--- config.mk ---
export PLATFORM = ihp-sg13g2
export DESIGN_NAME = decimal_counter_ctrl
export DESIGN_NICKNAME = d
export VERILOG_FILES = /design/src/rtl/decimal_counter_ctrl.sv
export SDC_FILE = /design/constraint.sdc
export NUM_CORES = 1
export LEC_CHECK = 0
export BUFFER_PORTS_ARGS = -buffer_cell sg13g2_buf_4
export CAP_MARGIN = 40
export CELL_PAD_IN_SITES_DETAIL_PLACEMENT = 1
export CELL_PAD_IN_SITES_GLOBAL_PLACEMENT = 1
export CORE_AREA = 18 18 81 84
export CTS_CLUSTER_DIAMETER = 40
export DETAILED_ROUTE_END_ITERATION = 12
export DIE_AREA = 0 0 99 102
export GPL_TIMING_DRIVEN = 0
export PLACE_DENSITY_LB_ADDON = 0.1
export SLEW_MARGIN = 20
export SYNTH_ARGS = -nofsm -noshare
export SYNTH_HDL_FRONTEND = slang
export SYNTH_SLANG_ARGS = --single-unit
--- constraint.sdc ---
create_clock -name clk -period 0.9 [get_ports clk]
set_input_delay 0.18 -clock clk [delete_from_list [all_inputs] [get_ports clk]]
set_output_delay 0.18 -clock clk [all_outputs]
set_load 0.005 [all_outputs]
--- src/rtl/decimal_counter_ctrl.sv ---
// decimal_counter_ctrl: round-robin START/STOP/LOAD sequencer driving a BCD counter's load, direction and step enable.
// Latency: an accepted command changes state at the same edge; in RUN a step is issued every PRESCALE cycles.
// Backpressure: ready is the arbiter grant, withheld during the one-cycle LOAD state; the losing requester holds valid.
module decimal_counter_ctrl #(
  parameter int PRESCALE = 4
) (
  input  logic       clk,
  input  logic       rst,
  input  logic       req_a_valid,
  input  logic [1:0] req_a_cmd,
  output logic       req_a_ready,
  input  logic       req_b_valid,
  input  logic [1:0] req_b_cmd,
  output logic       req_b_ready,
  input  logic       auto_reverse,
  input  logic [7:0] count_bcd,
  output logic       cnt_load,
  output logic       cnt_up_down,
  output logic       cnt_step,
  output logic       done,
  output logic [1:0] state
);

  localparam int            PW         = $clog2(PRESCALE);
  localparam logic [PW-1:0] PRESC_LAST = PW'(PRESCALE - 1);
  localparam logic [PW-1:0] PRESC_ONE  = PW'(1);

  localparam logic [1:0] CMD_START = 2'b00;
  localparam logic [1:0] CMD_STOP  = 2'b01;

  typedef enum logic [1:0] {
    S_IDLE  = 2'b00,
    S_LOAD  = 2'b01,
    S_RUN   = 2'b10,
    S_PAUSE = 2'b11
  } state_t;

  state_t        state_q, state_d;
  logic [PW-1:0] presc_q, presc_d;
  logic          dir_q, dir_d;
  logic          load_q, load_d;
  logic          step_q, step_d;
  logic          done_q, done_d;
  logic          rr_q, rr_d;      // 0: A wins a contested cycle, 1: B wins

  logic          gnt_a, gnt_b;
  logic          acc;
  logic [1:0]    cmd;
  logic          is_load_cmd;
  logic          slot;
  logic          terminal;

  // Round-robin grant: a lone requester always wins, contention is settled by rr_q.
  always_comb begin
    gnt_a = req_a_valid && (!req_b_valid || !rr_q);
    gnt_b = req_b_valid && (!req_a_valid ||  rr_q);
  end

  assign req_a_ready = gnt_a && (state_q != S_LOAD);
  assign req_b_ready = gnt_b && (state_q != S_LOAD);
  assign acc         = req_a_ready || req_b_ready;
  assign cmd         = req_a_ready ? req_a_cmd : req_b_cmd;
  assign is_load_cmd = cmd[1];

  // A step slot is the last prescaler phase in RUN; the BCD value decides step vs terminal.
  assign slot     = (state_q == S_RUN) && (presc_q == PRESC_LAST);
  assign terminal = dir_q ? (count_bcd == 8'h99) : (count_bcd == 8'h00);

  // Next-state and registered-output decode; accepted commands take priority over the step slot.
  always_comb begin
    state_d = state_q;
    presc_d = presc_q;
    dir_d   = dir_q;
    step_d  = 1'b0;
    done_d  = 1'b0;
    rr_d    = rr_q;

    if (req_a_ready) begin
      rr_d = 1'b1;
    end else if (req_b_ready) begin
      rr_d = 1'b0;
    end

    case (state_q)
      S_IDLE: begin
        if (acc && is_load_cmd) begin
          state_d = S_LOAD;
          dir_d   = ~cmd[0];
        end else if (acc && cmd == CMD_START) begin
          state_d = S_RUN;
          presc_d = '0;
        end
      end
      S_LOAD: begin
        state_d = S_IDLE;
      end
      S_RUN: begin
        if (acc && is_load_cmd) begin
          state_d = S_LOAD;
          dir_d   = ~cmd[0];
        end else if (acc && cmd == CMD_STOP) begin
          // The STOP cycle still counts as a run cycle, except a slot is frozen so its step is replayed on resume.
          state_d = S_PAUSE;
          if (!slot) begin
            presc_d = presc_q + PRESC_ONE;
          end
        end else if (slot) begin
          presc_d = '0;
          if (terminal) begin
            done_d = 1'b1;
            dir_d  = ~dir_q;
            if (!auto_reverse) begin
              state_d = S_IDLE;
            end
          end else begin
            step_d = 1'b1;
          end
        end else begin
          presc_d = presc_q + PRESC_ONE;
        end
      end
      S_PAUSE: begin
        if (acc && is_load_cmd) begin
          state_d = S_LOAD;
          dir_d   = ~cmd[0];
        end else if (acc && cmd == CMD_START) begin
          state_d = S_RUN;
        end
      end
      default: begin
        state_d = S_IDLE;
      end
    endcase

    load_d = (state_d == S_LOAD);
  end

  // State and output registers, cleared asynchronously.
  always_ff @(posedge clk or negedge rst) begin
    if (!rst) begin
      state_q <= S_IDLE;
      presc_q <= '0;
      dir_q   <= 1'b1;
      load_q  <= 1'b0;
      step_q  <= 1'b0;
      done_q  <= 1'b0;
      rr_q    <= 1'b0;
    end else begin
      state_q <= state_d;
      presc_q <= presc_d;
      dir_q   <= dir_d;
      load_q  <= load_d;
      step_q  <= step_d;
      done_q  <= done_d;
      rr_q    <= rr_d;
    end
  end

  assign state       = state_q;
  assign cnt_load    = load_q;
  assign cnt_up_down = dir_q;
  assign cnt_step    = step_q;
  assign done        = done_q;

endmodule

==> results.cfg <==
[run_status]
status = complete, but fails checks
violations = setup timing

[cells_and_area]
final_area_sq_um = 1990
final_cell_mix = buf_4, buf_1, inv_1, buf_2
ff_latch_area_sq_um = 445
drive_above_1_share = 0.372
layout_commonest_cell = buf_4
multi_input_area_sq_um = 764
layout.nets = 163
syn_to_final_growth_pct = 65.5
diodes = 0
fillers = 294

[power_and_ir_drop]
switching_share = 0.309
power_leakage_nw = 125
clockPowerShare = 0.077
pwr-share-seq = 0.380
p_comb_frac = 0.543
p_int_w = 0.00148
powerDensity_nw_per_um2 = 1070
ir_worst_vdd_mv = 6.71
p_sw_w = 0.000662

[global_route]
grt_first_pass_wirelength_um = 5870
globalRouteTotalUtil = 0.0528
grt_overflow = 0
grt_max_degree = 9
antenna_found_initial = 0
grt_pass1_vias = 910

[die]
tapCellCount = 0
dieArea_sq_um = 10100
die_y_um = 102
core_sq_um = 4010
start_util = 0.300
io_pins = 25
die_w_um = 99
num_rows = 17

[synthesis]
ys_seq_area_frac = 0.366
yosysWarnings = 1
synth_cell_types = 26
synthCells = 85
syn_area_sq_um = 1200
ys_seq_elements = 9
syn-num-nets = 102
synth_area_per_cell_sq_um = 14.2

[timing]
slew_viol_final = 0
rsz0062_at_grt = true
setup_slack_ps = -229
max_clock_freq_ghz = 0.886
period_share = 1.25
worst_pin_slew_ps = 264
period_needed_ps = 1130
setup_viol = 11
hold_viol_final = 0
relSlewSlack = 0.895
finClkSkew_ps = 3.91
hold_ws_ps = 187
fanout_violations = 0

[detailed_routing]
dr.pass1.iters = 4
vias_per_cell = 5.96
drc = 0
drt_iter0_markers = 54
ant_nets = 0
routed_wl_um = 3690
num_vias = 864
routedWlPerCell_um = 25.4

[worst_setup_path]
cp-end-kind = register
cp_top_family = simple AND/OR/NAND/NOR gates
cpMaxStageDelayCell = dfrbpq_2
reg2reg_to = cnt_up_down
reg2regPathDepth = 8
cp_max_fo = 5
ff2ff_setup_slack_ps = -230
arrival_ps = 1190
crit_buf_inv = 3
worstPathRequired_ps = 960
crit_type = reg -> reg
rr_startpoint = state[1]
cp_num_cells = 8
cp_cell_sequence = nand2b_2 -> buf_8 -> buf_1 -> nand4_1 -> buf_2 -> nand2_2 -> or4_1 -> and4_1
crit_path_start_kind = register
slowest_delay_ps = 210

[clock_network]
cts_made_buffers = 3
hold_buffers = 0
cts_htree_levels = 1
cts.sinks = 9
clock_latency_ps = 160
cts_root_buf = buf_2
clockBufferDepth = 2
clk_pin_slew_ps = 60
tritoncts = built

[placement]
hpwl_um = 2590
portBuffers = 24
gp_congestion = 0.471
postPlaceCellArea_sq_um = 1590

[min_path]
hold_class = in -> async

[flow_run]
drv_cap = 0
[area by class of cell]
class | instances | area share
Buffer | 1 | 0.00364
Clock buffer | 3 | 0.0136
Clock inverter | 1 | 0.00273
Inverter | 7 | 0.0191
Multi-Input combinational cell | 67 | 0.383
Sequential cell | 9 | 0.223
Timing Repair Buffer | 57 | 0.355
[state kept, by name, summed over array words and instances, names as in the netlist]
signal and count:
cnt_step 1, cnt_load 1, cnt_up_down 1, state 2, presc_q 2, rr_q 1, done 1
[how the worst max path moves through the flow]
stage	startpoint	end	slack [ps]
floorplan	state[1]	cnt_up_down	-70
global placement	count_bcd[7]	cnt_up_down	-230
detailed placement	state[1]	state[0]	-540
CTS	state[1]	cnt_up_down	-270
global route	state[1]	cnt_up_down	-330
finish	state[1]	cnt_up_down	-230
[stage by stage]
stage	setup TNS (ps)	cells	total power, W	setup slack (ps)	util
final	-1920	145	0.00214	-229	0.497
after global routing	-3060	145	0.00229	-325	0.497
after CTS	-2410	138	0.00206	-273	0.470
after detailed placement	-3910	113	0.00155	-537	0.398
after global placement	-864	109	0.00151	-226	0.390
after floorplan	-142	85	0.00123	-70.5	-
[power groups by stage]
stage               clock network, W  registers, W  logic (W)
floorplan                          0      0.000787   0.000439
global placement                   0      0.000802   0.000707
detailed placement                 0      0.000804   0.000743
CTS                         0.000167      0.000804    0.00109
global route                0.000187      0.000825    0.00128
finish                      0.000165      0.000815    0.00116
[routing by layer]
metal,track usage,part of all wire,routed length (um),up-vias
Metal5,0,0,0,-
Metal4,0,0.013,48,0
Metal3,0.0799,0.42,1560,12
Metal2,0.137,0.56,2080,410
Metal1,-,-,-,442
[repair_timing]
action / CTS / global route
endpoints found under the setup margin: 11 / 11
setup buffers: 22 / 9
resized for setup: 15 / 16
pin swaps: 7 / 9
[cell usage after synthesis]
cell	n	area, sq um
dfrbpq_1	9	441
nor2_1	8	58.1
inv_1	7	38.1
o21ai_1	7	63.5
nand4_1	6	65.3
nand2_1	5	36.3
a21oi_1	4	36.3
nor2b_1	4	36.3
nor3_1	4	36.3
nor4_1	4	43.5
a21o_1	3	38.1
and4_1	3	43.5
nand3b_1	3	38.1
or4_1	3	43.5
and2_1	2	18.1
nand3_1	2	18.1
nor3_2	2	32.7
a221oi_1	1	14.5
a22oi_1	1	10.8
buf_1	1	7.26
buf_8	1	23.6
mux2_1	1	18.1
nand2_2	1	10.9
nand2b_1	1	9.07
nand2b_2	1	14.5
or2_1	1	9.07
[kinds of logic (layout without fill, tap and decap cells)]
kind of cell    after synthesis  after routing  share of synthesized area
compound gates               16             16                      0.136
flops                         9              9                      0.366
simple gates                 50             50                      0.426
mux                           1              1                     0.0151
buf+inv                       9             69                     0.0572
(Power assumes the default switching activity.)
